File: src/rtl/pwd_lock_sequencer_pkg.sv
`default_nettype none
// ============================================================================
// Module   : pwd_pkg
// Purpose  : Shared state encoding and default constants for the password
//            lock access-control sequencer and its timebase.
// Revision : 1.0 - initial release
// ============================================================================
package pwd_pkg;

  // Binary 2-bit encoding; code 2'b11 is unused and recovers to ARMED.
  typedef enum logic [1:0] {
    ST_ARMED    = 2'b00,
    ST_UNLOCKED = 2'b01,
    ST_LOCKOUT  = 2'b10
  } state_t;

  localparam int CLK_FREQ_HZ         = 50_000_000;
  localparam int DEFAULT_MAX_FAILS   = 3;
  localparam int DEFAULT_LOCK_SECS   = 30;
  localparam int DEFAULT_UNLOCK_SECS = 10;

  // Larger of two integers, used to size the shared countdown register.
  function automatic int max_int(input int a, input int b);
    return (a > b) ? a : b;
  endfunction

endpackage
`default_nettype wire

File: src/rtl/pwd_lock_sequencer_tick_gen.sv
`default_nettype none
// ============================================================================
// Module   : tick_gen
// Purpose  : Restartable tick generator. Emits a one-cycle pulse every
//            CLK_FREQ/TICK_FREQ clocks; restart realigns the period so the
//            next pulse lands exactly TICK_DIV cycles after the restart cycle.
// Revision : 1.0 - initial release
// ============================================================================
module tick_gen
  import pwd_pkg::*;
#(
  parameter int CLK_FREQ  = CLK_FREQ_HZ,
  parameter int TICK_FREQ = 1
) (
  input  logic CLK,
  input  logic RST,
  input  logic restart,
  output logic tick
);

  localparam int c_tick_div = CLK_FREQ / TICK_FREQ;
  localparam int c_cnt_w    = $clog2(c_tick_div);

  localparam logic [c_cnt_w-1:0] c_cnt_last = c_cnt_w'(c_tick_div - 1);
  // Pulse is registered, so it is raised one count early to coincide with
  // the cycle in which the counter sits at its last value and wraps.
  localparam logic [c_cnt_w-1:0] c_cnt_pre  = c_cnt_w'(c_tick_div - 2);

  logic [c_cnt_w-1:0] r_cnt;
  logic               r_tick;

  // Free-running divider with synchronous clear on reset or restart.
  always_ff @(posedge CLK) begin
    if (RST || restart) begin
      r_cnt  <= '0;
      r_tick <= 1'b0;
    end else begin
      r_cnt  <= (r_cnt == c_cnt_last) ? '0 : r_cnt + c_cnt_w'(1);
      r_tick <= (r_cnt == c_cnt_pre);
    end
  end

  assign tick = r_tick;

endmodule
`default_nettype wire

File: src/rtl/pwd_lock_sequencer.sv
`default_nettype none
// ============================================================================
// Module   : pwd_lock_sequencer
// Purpose  : Access-control sequencer for the password lock. Tracks
//            consecutive failures, times the UNLOCKED window and the LOCKOUT
//            penalty against a restartable tick, and drives status outputs.
// Revision : 1.0 - initial release
// ============================================================================
module pwd_lock_sequencer
  import pwd_pkg::*;
#(
  parameter int CLK_FREQ    = CLK_FREQ_HZ,
  parameter int TICK_FREQ   = 1,
  parameter int MAX_FAILS   = DEFAULT_MAX_FAILS,
  parameter int LOCK_SECS   = DEFAULT_LOCK_SECS,
  parameter int UNLOCK_SECS = DEFAULT_UNLOCK_SECS
) (
  input  logic                                                  CLK,
  input  logic                                                  RST,
  input  logic                                                  attempt_valid,
  input  logic                                                  attempt_ok,
  input  logic                                                  relock,
  output logic                                                  unlocked,
  output logic                                                  locked_out,
  output logic [$clog2(MAX_FAILS+1)-1:0]                        fail_count,
  output logic [$clog2(max_int(LOCK_SECS, UNLOCK_SECS)+1)-1:0]  secs_left,
  output logic                                                  reject,
  output logic                                                  tick
);

  localparam int c_fail_w = $clog2(MAX_FAILS + 1);
  localparam int c_sec_w  = $clog2(max_int(LOCK_SECS, UNLOCK_SECS) + 1);

  localparam logic [c_fail_w-1:0] c_max_fails   = c_fail_w'(MAX_FAILS);
  localparam logic [c_sec_w-1:0]  c_lock_secs   = c_sec_w'(LOCK_SECS);
  localparam logic [c_sec_w-1:0]  c_unlock_secs = c_sec_w'(UNLOCK_SECS);
  localparam logic [c_sec_w-1:0]  c_sec_one     = c_sec_w'(1);

  state_t              r_state,    w_state_nxt;
  logic [c_fail_w-1:0] r_fail,     w_fail_nxt, w_fail_inc;
  logic [c_sec_w-1:0]  r_secs,     w_secs_nxt;
  logic                r_reject,   w_reject_nxt;
  logic                r_unlocked, r_locked_out;
  logic                w_restart;
  logic                w_tick;

  tick_gen #(
    .CLK_FREQ  (CLK_FREQ),
    .TICK_FREQ (TICK_FREQ)
  ) u_tick_gen (
    .CLK     (CLK),
    .RST     (RST),
    .restart (w_restart),
    .tick    (w_tick)
  );

  assign w_fail_inc = r_fail + c_fail_w'(1);

  // Next-state, counter updates, reject pulse and timebase restart request.
  always_comb begin
    w_state_nxt  = r_state;
    w_fail_nxt   = r_fail;
    w_secs_nxt   = r_secs;
    w_reject_nxt = 1'b0;
    w_restart    = 1'b0;
    case (r_state)
      ST_ARMED: begin
        if (attempt_valid) begin
          if (attempt_ok) begin
            w_state_nxt = ST_UNLOCKED;
            w_fail_nxt  = '0;
            w_secs_nxt  = c_unlock_secs;
            w_restart   = 1'b1;
          end else if (w_fail_inc == c_max_fails) begin
            w_state_nxt = ST_LOCKOUT;
            w_fail_nxt  = c_max_fails;
            w_secs_nxt  = c_lock_secs;
            w_restart   = 1'b1;
          end else begin
            w_fail_nxt  = w_fail_inc;
          end
        end
      end
      ST_UNLOCKED: begin
        w_reject_nxt = attempt_valid;
        if (relock) begin
          w_state_nxt = ST_ARMED;
          w_secs_nxt  = '0;
        end else if (w_tick) begin
          if (r_secs <= c_sec_one) begin
            w_state_nxt = ST_ARMED;
            w_secs_nxt  = '0;
          end else begin
            w_secs_nxt  = r_secs - c_sec_one;
          end
        end
      end
      ST_LOCKOUT: begin
        w_reject_nxt = attempt_valid;
        w_fail_nxt   = c_max_fails;
        if (w_tick) begin
          if (r_secs <= c_sec_one) begin
            w_state_nxt = ST_ARMED;
            w_fail_nxt  = '0;
            w_secs_nxt  = '0;
          end else begin
            w_secs_nxt  = r_secs - c_sec_one;
          end
        end
      end
      default: begin
        w_state_nxt = ST_ARMED;
        w_fail_nxt  = '0;
        w_secs_nxt  = '0;
      end
    endcase
  end

  // State, counters and status flags, all registered from the next-state view.
  always_ff @(posedge CLK) begin
    if (RST) begin
      r_state      <= ST_ARMED;
      r_fail       <= '0;
      r_secs       <= '0;
      r_reject     <= 1'b0;
      r_unlocked   <= 1'b0;
      r_locked_out <= 1'b0;
    end else begin
      r_state      <= w_state_nxt;
      r_fail       <= w_fail_nxt;
      r_secs       <= w_secs_nxt;
      r_reject     <= w_reject_nxt;
      r_unlocked   <= (w_state_nxt == ST_UNLOCKED);
      r_locked_out <= (w_state_nxt == ST_LOCKOUT);
    end
  end

  assign unlocked   = r_unlocked;
  assign locked_out = r_locked_out;
  assign fail_count = r_fail;
  assign secs_left  = r_secs;
  assign reject     = r_reject;
  assign tick       = w_tick;

endmodule
`default_nettype wire

File: config.mk
export PLATFORM = asap7
export DESIGN_NAME = pwd_lock_sequencer
export DESIGN_NICKNAME = d
export VERILOG_FILES = /design/src/rtl/pwd_lock_sequencer_pkg.sv /design/src/rtl/pwd_lock_sequencer_tick_gen.sv /design/src/rtl/pwd_lock_sequencer.sv
export SDC_FILE = /design/constraint.sdc
export NUM_CORES = 1
export LEC_CHECK = 0
export BUFFER_PORTS_ARGS = -buffer_cell BUFx2_ASAP7_75t_R
export CORE_ASPECT_RATIO = 1.5
export CORE_MARGIN = 2
export CORE_UTILIZATION = 40
export CORNER = BC
export CTS_BUF_LIST = BUFx4_ASAP7_75t_R
export DETAILED_ROUTE_END_ITERATION = 7
export GPL_TIMING_DRIVEN = 0
export PLACE_DENSITY = 0.67
export SETUP_SLACK_MARGIN = 40.0
export SLEW_MARGIN = 5
export SYNTH_ARGS = -nofsm -noshare
export SYNTH_HDL_FRONTEND = slang
export SYNTH_SLANG_ARGS = --single-unit
File: constraint.sdc
# times in ps, capacitances in fF
create_clock -name CLK -period 530 [get_ports CLK]
set_input_delay 106 -clock CLK [delete_from_list [all_inputs] [get_ports CLK]]
set_output_delay 106 -clock CLK [all_outputs]
set_load 1 [all_outputs]
File: asap7_excerpts/config.mk
# Excerpt of asap7/config.mk
# A value set with ?= is a default, which the design's own settings replace.
export DONT_USE_CELLS          = *x1p*_ASAP7* *xp*_ASAP7*
export DONT_USE_CELLS          += SDF* ICG*
export IO_PLACER_H             ?= M4
export IO_PLACER_V             ?= M5
export PLACE_DENSITY ?= 0.60
export MIN_ROUTING_LAYER       ?= M2
export MIN_CLK_ROUTING_LAYER   ?= M4
export MAX_ROUTING_LAYER       ?= M7
File: asap7_excerpts/tech.lef
# Excerpt of asap7/lef/asap7_tech_1x_201209.lef
LAYER M2
  TYPE ROUTING ;
  DIRECTION HORIZONTAL ;
  WIDTH 0.018 ;
  PITCH 0.045 0.036 ;
END M2
LAYER M3
  TYPE ROUTING ;
  DIRECTION VERTICAL ;
  PITCH 0.036 ;
  WIDTH 0.018 ;
END M3
LAYER M4
  TYPE ROUTING ;
  DIRECTION HORIZONTAL ;
  PITCH 0.048 ;
  WIDTH 0.024 ;
END M4
LAYER M5
  TYPE ROUTING ;
  DIRECTION VERTICAL ;
  PITCH 0.048 ;
  WIDTH 0.024 ;
END M5
LAYER M6
  TYPE ROUTING ;
  DIRECTION HORIZONTAL ;
  PITCH 0.064 ;
  WIDTH 0.032 ;
END M6
LAYER M7
  TYPE ROUTING ;
  DIRECTION VERTICAL ;
  PITCH 0.064 ;
  WIDTH 0.032 ;
  TYPE ROUTING ;
  DIRECTION VERTICAL ;
END M7
# Excerpt of asap7/lef/asap7sc7p5t_28_R_1x_220121a.lef
SITE asap7sc7p5t
  CLASS CORE ;
  SIZE 0.054 BY 0.270 ;
END asap7sc7p5t
File: asap7_excerpts/setRC.tcl
# Excerpt of asap7/setRC.tcl
# Resistance in kohm and capacitance in fF, per um of wire. Final timing uses extracted values instead.
set_layer_rc -layer M2 -resistance 4.62311E-02 -capacitance 1.84542E-01
set_layer_rc -layer M3 -resistance 3.63251E-02 -capacitance 1.53955E-01
set_layer_rc -layer M4 -resistance 2.03083E-02 -capacitance 1.89434E-01
set_layer_rc -layer M5 -resistance 1.93005E-02 -capacitance 1.71593E-01
set_layer_rc -layer M6 -resistance 1.18619E-02 -capacitance 1.76146E-01
set_layer_rc -layer M7 -resistance 1.25311E-02 -capacitance 1.47030E-01
set_wire_rc -signal -resistance 3.23151E-02 -capacitance 1.73323E-01
set_wire_rc -clock -resistance 5.13971E-02 -capacitance 1.44549E-01
File: asap7_excerpts/cells.lib
/* Excerpt of the cell library that the flow read, with its values unchanged. Cells: for some kinds
   of gate, the type with the most total area after synthesis (run 1). Some cells of the worst setup
   path after synthesis (run 1) are included. Delay tables are given for some arcs of that path, cut
   to the rows and columns near its slews and loads. Of an arc's conditions, only those that set its
   delay on the path are kept. Further tables are examples, with their first few index points only.
   All files have the units and conditions of the first. Other cells, attributes and tables are
   omitted. */
/* asap7/lib/NLDM/asap7sc7p5t_INVBUF_RVT_FF_nldm_220122.lib.gz */
library (asap7sc7p5t_INVBUF_RVT_FF_nldm_211120) {
  delay_model : table_lookup;
  capacitive_load_unit (1,ff);
  leakage_power_unit : "1pW";
  time_unit : "1ps";
  voltage_unit : "1V";
  nom_temperature : 0;
  nom_voltage : 0.77;
  operating_conditions (PVT_0P77V_0C) {
    process : 1;
    temperature : 0;
    voltage : 0.77;
  }
  lu_table_template (delay_template_7x7_x1) {
    variable_1 : input_net_transition;
    variable_2 : total_output_net_capacitance;
  }
  cell (BUFx2_ASAP7_75t_R) {
    area : 0.0729;
    pin (Y) {
      direction : output;
      function : "A";
      max_capacitance : 92.16;
      timing () {
        related_pin : "A";
        timing_sense : positive_unate;
        timing_type : combinational;
        cell_rise (delay_template_7x7_x1) {
          index_1 ("5, 10");
          index_2 ("5.76, 11.52");
          values ( \
            "19.2469, 27.0069", \
            "20.7855, 28.5441" \
          );
        }
        cell_fall (delay_template_7x7_x1) {
          index_1 ("5, 10, 20");
          index_2 ("2.88, 5.76");
          values ( \
            "15.6055, 19.421", \
            "17.2451, 21.0313", \
            "20.3794, 24.1683" \
          );
        }
      }
    }
    pin (A) {
      direction : input;
      capacitance : 0.577042;
    }
  }
  cell (INVx1_ASAP7_75t_R) {
    area : 0.04374;
    pin (Y) {
      direction : output;
      function : "!A";
      max_capacitance : 46.08;
      timing () {
        related_pin : "A";
        timing_sense : negative_unate;
        timing_type : combinational;
        cell_fall (delay_template_7x7_x1) {
          index_1 ("10, 20, 40");
          index_2 ("1.44, 2.88, 5.76");
          values ( \
            "7.93671, 11.3697, 17.9746", \
            "10.1602, 14.3589, 21.2492", \
            "13.0167, 18.6943, 27.2499" \
          );
        }
      }
    }
    pin (A) {
      direction : input;
      capacitance : 0.683716;
    }
  }
}
/* asap7/lib/NLDM/asap7sc7p5t_OA_RVT_FF_nldm_211120.lib.gz */
library (asap7sc7p5t_OA_RVT_FF_nldm_211120) {
  lu_table_template (delay_template_7x7_x1) {
    variable_1 : input_net_transition;
    variable_2 : total_output_net_capacitance;
  }
  cell (OA211x2_ASAP7_75t_R) {
    area : 0.11664;
    pin (Y) {
      direction : output;
      function : "(A1 * B * C) + (A2 * B * C)";
      max_capacitance : 92.16;
      timing () {
        related_pin : "C";
        timing_sense : positive_unate;
        timing_type : combinational;
        when : "(A1 * A2 * B)";
        cell_fall (delay_template_7x7_x1) {
          index_1 ("10, 20, 40");
          index_2 ("1.44, 2.88, 5.76");
          values ( \
            "28.6706, 31.5883, 36.2155", \
            "31.9513, 34.8739, 39.486", \
            "39.046, 41.9706, 46.5695" \
          );
        }
      }
    }
    pin (A1) {
      direction : input;
      capacitance : 0.541166;
    }
    pin (A2) {
      direction : input;
      capacitance : 0.570419;
    }
    pin (B) {
      direction : input;
      capacitance : 0.437017;
    }
    pin (C) {
      direction : input;
      capacitance : 0.447261;
    }
  }
  cell (OA31x2_ASAP7_75t_R) {
    area : 0.2187;
    pin (Y) {
      direction : output;
      function : "(A1 * B1) + (A2 * B1) + (A3 * B1)";
      max_capacitance : 92.16;
      timing () {
        related_pin : "B1";
        timing_sense : positive_unate;
        timing_type : combinational;
        when : "(A1 * !A2 * !A3)";
        cell_fall (delay_template_7x7_x1) {
          index_1 ("20, 40");
          index_2 ("2.88, 5.76");
          values ( \
            "26.9331, 31.5965", \
            "33.2816, 38.0331" \
          );
        }
      }
    }
    pin (A1) {
      direction : input;
      capacitance : 0.976859;
    }
    pin (A2) {
      direction : input;
      capacitance : 0.981166;
    }
    pin (A3) {
      direction : input;
      capacitance : 1.15869;
    }
    pin (B1) {
      direction : input;
      capacitance : 0.556164;
    }
  }
  cell (OAI21x1_ASAP7_75t_R) {
    area : 0.11664;
    leakage_power () {
      value : 91.5746;
    }
    pin (Y) {
      direction : output;
      function : "(!A1 * !A2) + (!B)";
      max_capacitance : 46.08;
    }
    pin (A1) {
      direction : input;
      capacitance : 1.23921;
    }
    pin (A2) {
      direction : input;
      capacitance : 1.07892;
    }
    pin (B) {
      direction : input;
      capacitance : 1.37889;
    }
  }
}
/* asap7/lib/NLDM/asap7sc7p5t_SIMPLE_RVT_FF_nldm_211120.lib.gz */
library (asap7sc7p5t_SIMPLE_RVT_FF_nldm_250407) {
  lu_table_template (delay_template_7x7) {
    variable_1 : input_net_transition;
    variable_2 : total_output_net_capacitance;
  }
  power_lut_template (power_template_7x7) {
    variable_1 : input_transition_time;
    variable_2 : total_output_net_capacitance;
  }
  cell (AND2x2_ASAP7_75t_R) {
    area : 0.08748;
    pin (Y) {
      direction : output;
      function : "(A * B)";
      max_capacitance : 92.16;
      timing () {
        related_pin : "A";
        timing_sense : positive_unate;
        timing_type : combinational;
        cell_fall (delay_template_7x7) {
          index_1 ("10, 20");
          index_2 ("1.44, 2.88");
          values ( \
            "16.4898, 18.7461", \
            "19.8157, 22.0731" \
          );
        }
      }
    }
    pin (A) {
      direction : input;
      capacitance : 0.565527;
    }
    pin (B) {
      direction : input;
      capacitance : 0.577011;
    }
  }
  cell (AND3x1_ASAP7_75t_R) {
    area : 0.08748;
    cell_leakage_power : 64.4823;
    leakage_power () {
      value : 64.4823;
    }
    pin (Y) {
      direction : output;
      function : "(A * B * C)";
      max_capacitance : 46.08;
      internal_power () {
        related_pin : "C";
        rise_power (power_template_7x7) {
          index_1 ("5, 10, 20");
          index_2 ("0.72, 1.44, 2.88");
          values ( \
            "0.362125, 0.371959, 0.383826", \
            "0.351447, 0.361175, 0.373079", \
            "0.34154, 0.347904, 0.358508" \
          );
        }
      }
    }
    pin (A) {
      direction : input;
      capacitance : 0.653322;
    }
    pin (B) {
      direction : input;
      capacitance : 0.612447;
    }
    pin (C) {
      direction : input;
      capacitance : 0.645417;
    }
  }
  cell (NAND2x1_ASAP7_75t_R) {
    area : 0.08748;
    cell_leakage_power : 73.0228;
    leakage_power () {
      value : 73.0228;
    }
    pin (Y) {
      direction : output;
      function : "(!A) + (!B)";
      max_capacitance : 46.08;
    }
    pin (A) {
      direction : input;
      capacitance : 1.07898;
    }
    pin (B) {
      direction : input;
      capacitance : 1.08055;
    }
  }
  cell (XOR2x2_ASAP7_75t_R) {
    area : 0.16038;
    cell_leakage_power : 157.72;
    leakage_power () {
      value : 157.72;
    }
    pin (Y) {
      direction : output;
      function : "(A * !B) + (!A * B)";
      max_capacitance : 92.16;
    }
    pin (A) {
      direction : input;
      capacitance : 0.995826;
    }
    pin (B) {
      direction : input;
      capacitance : 1.08174;
    }
  }
}
/* asap7/lib/NLDM/asap7sc7p5t_SEQ_RVT_FF_nldm_220123.lib */
library (asap7sc7p5t_SEQ_RVT_FF_nldm_220123) {
  power_lut_template (passive_power_template_7x1) {
    variable_1 : input_transition_time;
  }
  cell (DFFHQNx1_ASAP7_75t_R) {
    area : 0.2916;
    leakage_power () {
      value : 150.698;
    }
    pin (QN) {
      direction : output;
      function : "IQN";
      max_capacitance : 46.08;
    }
    pin (CLK) {
      direction : input;
      capacitance : 0.52201;
      internal_power () {
        when : "(!D * !QN)";
        fall_power (passive_power_template_7x1) {
          index_1 ("5, 10, 20");
          values ( \
            "0.729938, 0.724046, 0.718802" \
          );
        }
      }
    }
    pin (D) {
      direction : input;
      capacitance : 0.62135;
    }
    ff (IQN,IQNN) {
      clocked_on : "CLK";
      next_state : "!D";
    }
  }
}
### Cells and area after synthesis (run 1), for the excerpt's cell types

Cells by type
* DFFHQNx1: count 37, area of all instances 10.789 µm²
* AND3x1: count 18, area of all instances 1.575 µm²
* OAI21x1: count 13, area of all instances 1.516 µm²
* NAND2x1: count 15, area of all instances 1.312 µm²
* OA211x2: count 7, area of all instances 0.816 µm²
* XOR2x2: count 5, area of all instances 0.802 µm²
* INVx1: count 17, area of all instances 0.744 µm²
* AND2x2: count 8, area of all instances 0.700 µm²
* BUFx2: count 4, area of all instances 0.292 µm²
* OA31x2: count 1, area of all instances 0.219 µm²
* other types (25): count 74, area of all instances 8.092 µm²
* all cells: count 199, area of all instances 26.856 µm²

### Worst setup path after synthesis (run 1), arc by arc

No wires, ideal clock.

* kind: input to register
* input arrival: 106.0 ps

Arc by arc
* BUFx2: arc A -> Y, edge in and out rise -> rise, input transition 0.0 ps, fanout 7, output load 6.65 fF, arc delay 18.9 ps
* INVx1: arc A -> Y, edge in and out rise -> fall, input transition 22.6 ps, fanout 6, output load 3.16 fF, arc delay 15.6 ps
* OA31x2: arc B1 -> Y, edge in and out fall -> fall, input transition 20.1 ps, fanout 6, output load 3.74 fF, arc delay 28.4 ps
* AND2x2: arc A -> Y, edge in and out fall -> fall, input transition 15.5 ps, fanout 3, output load 2.11 fF, arc delay 19.4 ps
* BUFx2: arc A -> Y, edge in and out fall -> fall, input transition 9.0 ps, fanout 10, output load 5.36 fF, arc delay 20.2 ps
* OA211x2: arc C -> Y, edge in and out fall -> fall, input transition 16.3 ps, fanout 1, output load 0.62 fF, arc delay 29.1 ps

* data arrival time: 237.5 ps
* required time: 519.9 ps
* setup slack: 282.4 ps

==> results of run 1 <==
## per-layer routing
| layer | vias to the layer above | GRT usage (%) | wire length, microns |
|---|---|---|---|
| M1 | 747 | - | - |
| M2 | 947 | 7.65 | 176 |
| M3 | 65 | 7.86 | 234 |
| M4 | 17 | 1.45 | 28 |
| M5 | 0 | 1.26 | 15 |
| M6 | 0 | 0 | 0 |
| M7 | - | 0 | 0 |
## worst max-delay path: cells and delay by family (launching register included)
kind,cells,cell delay [ps]
and+or+nand+nor,4,115
buffers and inverters,3,52
AOI/OAI and AO/OA,1,9
DFF,1,49
## final cells by class
class / count / share of cell area [%]
repair buffers: 14 / 3.32
well taps: 72 / 6.84
inverters: 17 / 2.42
multi-input cells: 137 / 47.0
clock inverters: 2 / 0.380
clock buffers: 6 / 1.99
flip-flops and latches: 37 / 35.1
plain buffers: 8 / 2.94
## cell families after synthesis
logic type	share of synthesized area (%)
AOI/OAI and AO/OA	19.0
buffers and inverters	6.13
xor gates and xnor gates	2.99
and+or+nand+nor	31.7
DFF	40.2
## registers in the layout (all words and copies together), names as in the netlist
name,flops
fail_count,2
r_state,2
reject,1
secs_left,5
u_tick_gen.r_cnt,26
u_tick_gen.tick,1
## stage by stage
| step | total power, mW | hold slack, ps |
|---|---|---|
| global placement | 0.137 | 45.7 |
| global route | 0.202 | 47.8 |
| floorplan | 0.132 | 43.3 |
| CTS | 0.198 | 46.3 |
| detailed placement | 0.137 | 45.5 |
| finish | 0.197 | 45.8 |
## power groups by stage
stage | sequential [mW] | combinational [mW] | clock (mW)
floorplan | 0.115 | 0.0169 | 0
global placement | 0.116 | 0.0216 | 0
detailed placement | 0.116 | 0.0215 | 0
CTS | 0.112 | 0.0216 | 0.0644
global route | 0.112 | 0.0226 | 0.0676
finish | 0.112 | 0.0215 | 0.0638
## path summary, 6_finish.rpt
kind                       start                   end  slack (ps)  depth (start not counted)
max          u_tick_gen.r_cnt[1]  u_tick_gen.r_cnt[25]         292                          8
min                fail_count[1]         fail_count[1]          46                          1
max reg2reg  u_tick_gen.r_cnt[1]  u_tick_gen.r_cnt[25]         292                          8
min reg2reg        fail_count[1]         fail_count[1]          46                          1
## cell usage in the layout (no fill, tap or decap), types with 5 or more instances in the layout
master,netlist,layout
DFFHQNx1,37,37
BUFx2,4,18
AND3x1,18,18
INVx1,17,17
NAND2x1,15,15
OAI21x1,13,13
OR3x1,8,8
NOR2x1,8,8
AND2x2,8,8
AO21x1,7,7
OA211x2,7,7
BUFx4,0,6
OR4x1,5,5
XOR2x2,5,5
OR2x2,5,5
==> results.json, run 1 <==
{
  "status": "finished, final reports clean",
  "htree_levels": 2,
  "nFillCells": 335,
  "root_buffer": "BUFx4",
  "synth_nets": 204,
  "netlist_top_cells_area": "DFFHQNx1, AND3x1, OAI21x1",
  "via_count": 1776,
  "synth_most_common_cell": "DFFHQNx1",
  "synth_commonest_cells": "DFFHQNx1, AND3x1, INVx1",
  "final_area_sq_um": 30.7,
  "die_area_sq_um": 150,
  "pin_count": 16,
  "portBuffers": 14,
  "synthFlopType": "DFFHQNx1",
  "clock_sinks": 37,
  "hold_buffers": 0,
  "start_kind": "flip-flop",
  "p_switching_uw": 50.0,
  "route.detailed.drc": 0,
  "start_util_pct": 41.9,
  "post-route-period-util_pct": 44.9,
  "post_dp_cell_area_sq_um": 30.0,
  "ys_ff_latch": 37,
  "cellLeakagePower_nw": 18.9,
  "netSwitchingFraction_pct": 25.3,
  "grt_max_degree": 12,
  "cts.clk_slew.worst_paths_ps": 18,
  "gp_congestion": 0.581,
  "finClkSkew_ps": 2.66,
  "crit_arrival_ps": 272,
  "period_needed_ps": 238,
  "rsz0062_at_grt": "false",
  "clkPwrFrac_pct": 32.4,
  "finalSetupTns_ps": 0,
  "slew_viol_final": 0,
  "max_freq_mhz": 4200,
  "core_area_sq_um": 64.0,
  "ir_drop_uv": 1380,
  "p_int_uw": 147,
  "multi_input_area_sq_um": 14.4,
  "hold_class": "flip-flop to flip-flop",
  "ctsResizeCount": 0,
  "die_w_microns": 10.7,
  "dpl.hpwl_microns": 346,
  "worst_setup_path_end_kind": "flip-flop",
  "cap_violations": 0,
  "p_per_area_nw_per_um2": 6420,
  "cts_tree": "done",
  "wl_per_cell_microns": 1.55,
  "cts_buffers": 5,
  "final_util_pct": 48.0,
  "synth_area_leader_cell": "DFFHQNx1",
  "dp_cells": 285,
  "synthCells": 199,
  "crit_fanout": 10,
  "insertion_delay_ps": 42,
  "drive_gt1_share_pct": 32.1,
  "synth_area_sq_um": 26.9,
  "area_delta_synth_final_pct": 14.3,
  "cts_setup_buffers": 0,
  "path_class": "flip-flop to flip-flop",
  "drtIter0Drc": 23,
  "synth_top_area_share_pct": 40.2,
  "avgSynthCellArea_sq_um": 0.135,
  "pre_cts_slack_ps": 264,
  "ant_nets": 0,
  "cp_data_required_time_ps": 564,
  "drt_wl_total_microns": 455,
  "grt_pass1_wl_microns": 748,
  "synth_cell_types": 35,
  "placementRows": 36,
  "postLayoutSetupSlackWorst_ps": 292,
  "layout.cells.non_filler": 293,
  "p_comb_share_pct": 10.9,
  "seq_area_sq_um": 10.8,
  "ys_warn_count": 1,
  "tightest_slew_ps": 45.3,
  "p_seq_share_pct": 56.7,
  "finalSetupViolCount": 0,
  "die_h_microns": 14.0,
  "crit_slowest_cell": "DFFHQNx1",
  "finalHoldViolations": 0,
  "antenna_cells": 0,
  "path_cells": "OR5x1 > BUFx3 > OR3x2 > OR4x1 > BUFx6f > BUFx12f > OAI21x1 > AND3x2",
  "grtUsageTotal_pct": 3.76,
  "via_per_inst": 6.06,
  "grt_pass1_vias": 1696,
  "nets": 225,
  "clock_path_buffers": 2,
  "drt_pre_antenna_iters": 4,
  "slew_headroom_pct": 85.8,
  "cp_slowest_stage_delay_ps": 49,
  "grt_overflow": 0,
  "async_reset_ff_share_pct": 0,
  "synth-seq-area-share_pct": 40.2
}
Note: power is estimated with default switching activity, not from simulation.
==> run 2: changes to the inputs <==
Settings changed: ABC_AREA from default to 1, PLACE_DENSITY 0.67 to 0.69.
Clock period 530 ps to 210 ps, I/O delays scaled along.
==> run 2 against run 1 <==
Against the previous run:
- synthesized area grew 26%
- design area rose by 34%
- critical path depth fell by 2
- worst setup slack worse by 250 ps
- power rose to 2.6 times the previous value
- utilization is 2.3 points higher
- sequential share of layout area down 8.6 points
- sequential cell count unchanged
- sequential power rose to 2.5 times the previous value
- clock power rose to 2.5 times the previous value
- non-clock buffer count rose by 26
- final cell count is 42% higher
- critical path type unchanged
- critical endpoint is now u_tick_gen.r_cnt[5]
- largest power group unchanged
==> results.json, run 2 <==
{
  "ys_ff_latch": 37,
  "wl_m3_microns": 321,
  "worst_setup_path_end_kind": "flip-flop",
  "async_reset_ff_share_pct": 0,
  "clock_sinks": 37,
  "synth_commonest_cells": "NOR2x1, NAND2x1, INVx1",
  "netlist_top_cells_area": "DFFHQNx1, NOR2x1, NAND2x1",
  "finalSetupViolCount": 0,
  "synth_nets": 288,
  "period_needed_ps": 169,
  "tightest_slew_ps": 45.8,
  "portBuffers": 15,
  "via_count": 2175,
  "crit_arrival_ps": 203,
  "gp_congestion": 0.548,
  "grt_pass1_vias": 2185,
  "grt_pass1_wl_microns": 937,
  "synthFlopType": "DFFHQNx1",
  "avgSynthCellArea_sq_um": 0.119,
  "finalHoldViolations": 0,
  "crit_fanout": 10,
  "finalSetupTns_ps": 0,
  "synth_top_area_share_pct": 32.0,
  "via_per_inst": 5.22,
  "nets": 339,
  "area_delta_synth_final_pct": 22.0,
  "core_area_sq_um": 81.9,
  "route.detailed.drc": 0,
  "synth-seq-area-share_pct": 32.0,
  "synthCells": 283,
  "hold_buffers": 0,
  "grtUsageTotal_pct": 4.04,
  "ys_warn_count": 1,
  "start_util_pct": 41.2,
  "placementRows": 41,
  "cts.clk_slew.worst_paths_ps": 18,
  "p_per_area_nw_per_um2": 12600,
  "top_layer": "M5",
  "insertion_delay_ps": 42,
  "largest_reg_flops": 26,
  "power_uw": 520,
  "ant_nets": 0,
  "top_register": "u_tick_gen.r_cnt",
  "pin_count": 16,
  "wl_m2_microns": 224,
  "root_buffer": "BUFx4",
  "start_kind": "flip-flop",
  "htree_levels": 2,
  "status": "finished, final reports clean",
  "cap_violations": 0,
  "route.m4.wl_microns": 22,
  "cts_tree": "done",
  "clock_path_buffers": 2,
  "post-route-period-util_pct": 80.7,
  "cellLeakagePower_nw": 26.3,
  "antenna_cells": 0,
  "finClkSkew_ps": 3.22,
  "die_h_microns": 15.2,
  "rsz0062_at_grt": "true",
  "layout.cells.non_filler": 417,
  "drive_gt1_share_pct": 31.6,
  "max_freq_mhz": 5900,
  "path_class": "flip-flop to flip-flop",
  "final_common_cell": "NOR2x1",
  "drtIter0Drc": 36,
  "wl_per_cell_microns": 1.38,
  "hold_class": "input pin to flip-flop",
  "slew_headroom_pct": 85.7,
  "synth_area_sq_um": 33.7,
  "cts_buffers": 5,
  "die_area_sq_um": 175,
  "synth_cell_types": 23,
  "cp_data_required_time_ps": 243,
  "grt_max_degree": 13,
  "drt_wl_total_microns": 576,
  "synth_most_common_cell": "NOR2x1",
  "dp_cells": 380,
  "fin_hold_ws_ps": 19.7,
  "drt_pre_antenna_iters": 2,
  "ir_drop_uv": 4180,
  "synth_area_leader_cell": "DFFHQNx1",
  "dpl.hpwl_microns": 431,
  "grt_overflow": 0,
  "slew_viol_final": 0,
  "final_cell_mix": "NOR2x1, NAND2x1, INVx1",
  "die_w_microns": 11.5
}
-- run 2: changes by cell type in the layout (fill, tap and decap cells not counted), sizes merged, moves of 13 or more --
| cell | before | now |
|---|---|---|
| NOR2 | 8 | 68 |
| NAND2 | 15 | 48 |
| OR3 | 13 | 0 |
| AOI21 | 4 | 24 |
| BUF | 28 | 53 |
| AND3 | 20 | 5 |
| INV | 19 | 42 |
-- run 2: path summary, 6_finish.rpt --
| kind | from | end | slack (ps) | cells after the start |
|---|---|---|---|---|
| max | u_tick_gen.r_cnt[21] | u_tick_gen.r_cnt[5] | 41 | 6 |
| max reg2reg | u_tick_gen.r_cnt[21] | u_tick_gen.r_cnt[5] | 41 | 6 |
| min reg2reg | u_tick_gen.r_cnt[25] | u_tick_gen.r_cnt[25] | 45 | 2 |
| min | attempt_valid | reject | 20 | 3 |
-- run 2: final cells by class --
cell class	instances	area (sq um)
plain buffers	4	0.452
clock buffers	5	0.510
clock inverters	3	0.204
fillers	453	40.7
inverters	39	1.75
multi-input cells	203	21.1
flip-flops and latches	37	10.9
well taps	82	2.39
repair buffers	44	3.81
-- run 2: power breakdown --
part           total (mW)  leakage (nW)  internal, mW  switching (mW)
Clock               0.161         0.511        0.0638          0.0972
Sequential          0.281          6.48         0.274         0.00754
Combinational      0.0775          19.3        0.0348          0.0427
-- run 2: critical path, cell delays in order, from the launching register on --
cell      delay, ps
DFFHQNx1         51
NOR2x1           18
AND2x2           22
NAND3x1          15
OAI21x1          18
BUFx6f           24
NOR2x1            9
-- run 2: cells by family (layout without fill, tap and decap cells) --
family	Yosys count	in the layout	share of synthesized area, %
compound gates	47	47	15.7
xor+xnor	18	18	8.56
simple gates	138	138	37.4
buf+inv	43	95	6.40
flops	37	37	32.0
-- run 2: through the flow --
stage          setup slack [ps]  instance area [sq um]  utilization (%)
3_3_place_gp               16.5                   37.5             45.8
4_1_cts                    40.0                   39.7             48.5
5_1_grt                    34.6                   41.2             50.3
3_5_place_dp               18.3                   37.5             45.8
6_report                   40.6                   41.2             50.3
2_1_floorplan              32.6                   34.0                -
-- run 2: routing by layer --
metal  GRT usage, %  vias to the layer above
M2             8.04                     1150
M5             1.12                        0
M3             9.26                       45
M1                -                      973
M4            0.988                        7
M7                0                        -
M6                0                        0
-- run 2: what timing repair did --
item,4_1_cts,5_1_grt
pin swaps,6,7
resized for setup,4,10
gates cloned,0,1
endpoints found under the setup margin,25,27
setup buffers,15,13
==> run 3: changes to the inputs <==
Settings changed: ABC_AREA 1 to 0.
Clock period 210 ps to 140 ps, I/O delays scaled along.
==> run 3 against run 2 <==
Against the previous run:
- the flow now finishes with violations (negative setup slack)
- die area shrank 14%
- worst setup slack lost 110 ps
- critical path type unchanged
- critical path depth grew 2
- utilization grew 6.5 points
- final cell count shrank 20%
- highest routed layer unchanged
==> results.json, run 3 (synthesis gave the netlist of run 1 again) <==
{
  "post_dp_cell_area_sq_um": 30.7,
  "drt_pre_antenna_iters": 2,
  "seq_area_sq_um": 10.9,
  "rsz0062_at_grt": "true",
  "nFillCells": 330,
  "largest_reg_flops": 26,
  "r2r-start": "u_tick_gen.r_cnt[4]",
  "area_delta_synth_final_pct": 35.5,
  "startpoint": "u_tick_gen.r_cnt[4]",
  "die_h_microns": 14.0,
  "gp_congestion": 0.565,
  "grtUsageTotal_pct": 4.47,
  "path_delay_family": "simple AND/OR/NAND/NOR gates",
  "drtIter0Drc": 53,
  "hold_class": "input pin to flip-flop",
  "cts.clk_slew.worst_paths_ps": 17,
  "tightest_slew_ps": 46.7,
  "rrSetupSlack_ps": -72,
  "dpl.hpwl_microns": 349,
  "period_needed_ps": 212,
  "slew_viol_final": 0,
  "path_cells": "OR5x1 > BUFx3 > OR3x2 > OR4x1 > BUFx6f > BUFx12f > OAI21x1 > AND3x2",
  "crit_slowest_cell": "DFFHQNx1",
  "cap_violations": 0,
  "ant_nets": 0,
  "finalSetupTns_ps": -1452,
  "die_w_microns": 10.7,
  "r2r_end": "u_tick_gen.r_cnt[25]",
  "finalSetupViolCount": 41,
  "finClkSkew_ps": 2.38,
  "cts_tree": "done",
  "top_register": "u_tick_gen.r_cnt",
  "drt_wl_total_microns": 536,
  "insertion_delay_ps": 41,
  "htree_levels": 2,
  "finalHoldViolations": 0,
  "ff2ff_path_depth": 8,
  "final_area_sq_um": 36.4,
  "placementRows": 36,
  "clock_sinks": 37,
  "crit_arrival_ps": 246,
  "grt_pass1_vias": 1953,
  "critical_path_buf_inv_count": 3,
  "pin_count": 16,
  "p_seq_share_pct": 50.4,
  "grt_max_degree": 11,
  "cts_buffers": 5,
  "cp_slowest_stage_delay_ps": 44,
  "via_count": 1978,
  "crit_fanout": 8,
  "post-route-period-util_pct": 152,
  "violations": "negative setup slack",
  "p_switching_uw": 199,
  "via_per_inst": 5.90,
  "grt_pass1_wl_microns": 880,
  "pre_cts_slack_ps": -99.4,
  "root_buffer": "BUFx4",
  "status": "finished, violations left",
  "max_freq_mhz": 4710,
  "p_int_uw": 634,
  "clkPwrFrac_pct": 31.8,
  "cp_data_required_time_ps": 174,
  "clock_path_buffers": 2,
  "worst_setup_path_end_kind": "flip-flop",
  "slew_headroom_pct": 85.4,
  "crit_end": "u_tick_gen.r_cnt[25]",
  "cp.depth": 8,
  "postLayoutSetupSlackWorst_ps": -72.3,
  "wl_per_cell_microns": 1.60,
  "path_class": "flip-flop to flip-flop",
  "multi_input_area_sq_um": 15.0,
  "nets": 267,
  "cellLeakagePower_nw": 27.1,
  "portBuffers": 14,
  "die_area_sq_um": 150,
  "drive_gt1_share_pct": 48.3,
  "p_per_area_nw_per_um2": 22900,
  "route.detailed.drc": 0,
  "p_comb_share_pct": 17.8,
  "grt_overflow": 0,
  "ir_drop_uv": 5680,
  "netSwitchingFraction_pct": 23.9,
  "core_area_sq_um": 64.0,
  "start_util_pct": 41.9,
  "start_kind": "flip-flop",
  "final_common_cell": "BUFx3",
  "antenna_cells": 0,
  "final_cell_mix": "BUFx3, DFFHQNx1, AND3x1"
}
-- run 3: cell count changes in the layout (fill, tap and decap cells not counted), moves of 5 or more --
cell     before  now
XNOR2x2      10    0
INVx1        36   13
BUFx3        27   36
NAND2x2       7    2
BUFx6f        5   17
BUFx2        16    8
AOI21x1      24    4
NOR2x1       65    7
NAND2x1      41   13
OA211x2       0    7
AND3x1        5   18
OR3x1         0    7
-- run 3: power by group through the flow --
stage	Combinational (mW)	Clock, mW	Sequential (mW)
2_1_floorplan	0.0698	0	0.437
3_3_place_gp	0.0872	0	0.438
3_5_place_dp	0.0872	0	0.439
4_1_cts	0.134	0.268	0.420
5_1_grt	0.154	0.280	0.420
6_report	0.148	0.265	0.420
-- run 3: layout make-up --
class                   instances  area share (%)
clock buffers                   8            2.24
multi-input cells             137            41.3
well taps                      72            5.77
inverters                      17            2.44
flip-flops and latches         37            29.9
plain buffers                   8            3.17
repair buffers                 56            15.2
-- run 3: how the worst min path moves through the flow --
stage / cells past startpoint / slack [ps] / start / endpoint
2_1_floorplan: 1 / 29 / attempt_valid / reject
3_3_place_gp: 2 / 44 / RST / secs_left[4]
3_5_place_dp: 2 / 45 / RST / secs_left[0]
4_1_cts: 2 / 0.4 / attempt_valid / reject
5_1_grt: 3 / 10 / RST / secs_left[0]
6_report: 3 / 11 / RST / secs_left[0]
-- run 3: layer usage --
| layer | global-route usage (%) | vias to the layer above | routed length (microns) |
|---|---|---|---|
| M7 | 0 | - | 0 |
| M6 | 0 | 0 | 0 |
| M5 | 1.39 | 0 | 12 |
| M4 | 1.39 | 11 | 27 |
| M3 | 10.3 | 67 | 299 |
| M2 | 8.24 | 1069 | 196 |
| M1 | - | 831 | - |
-- run 3: metrics by stage --
stage / hold WS (ps) / power, mW / utilization [%] / std cells
after CTS: 0.405 / 0.822 / 55.6 / 327
after floorplan: 28.5 / 0.507 / - / 199
after global placement: 44.4 / 0.526 / 47.9 / 285
final: 10.6 / 0.833 / 56.8 / 335
after detailed placement: 44.5 / 0.526 / 47.9 / 285
after global routing: 9.74 / 0.854 / 56.8 / 335
-- run 3: worst reg2reg max path, stage delays in order (launching register included) --
cell and delay [ps]:
DFFHQNx1 44, OR5x1 30, BUFx3 15, OR3x2 25, OR4x1 29, BUFx6f 18, BUFx12f 15, OAI21x1 9
AND3x2 20
-- run 3: timing repair --
item                                    CTS  global route
hold endpoints to repair                  2             1
gates resized for setup                  33             4
setup buffers                            29             7
endpoints found under the setup margin   48            48
pin swaps                                26            12
hold buffers                              3             1
cloned                                    2             0
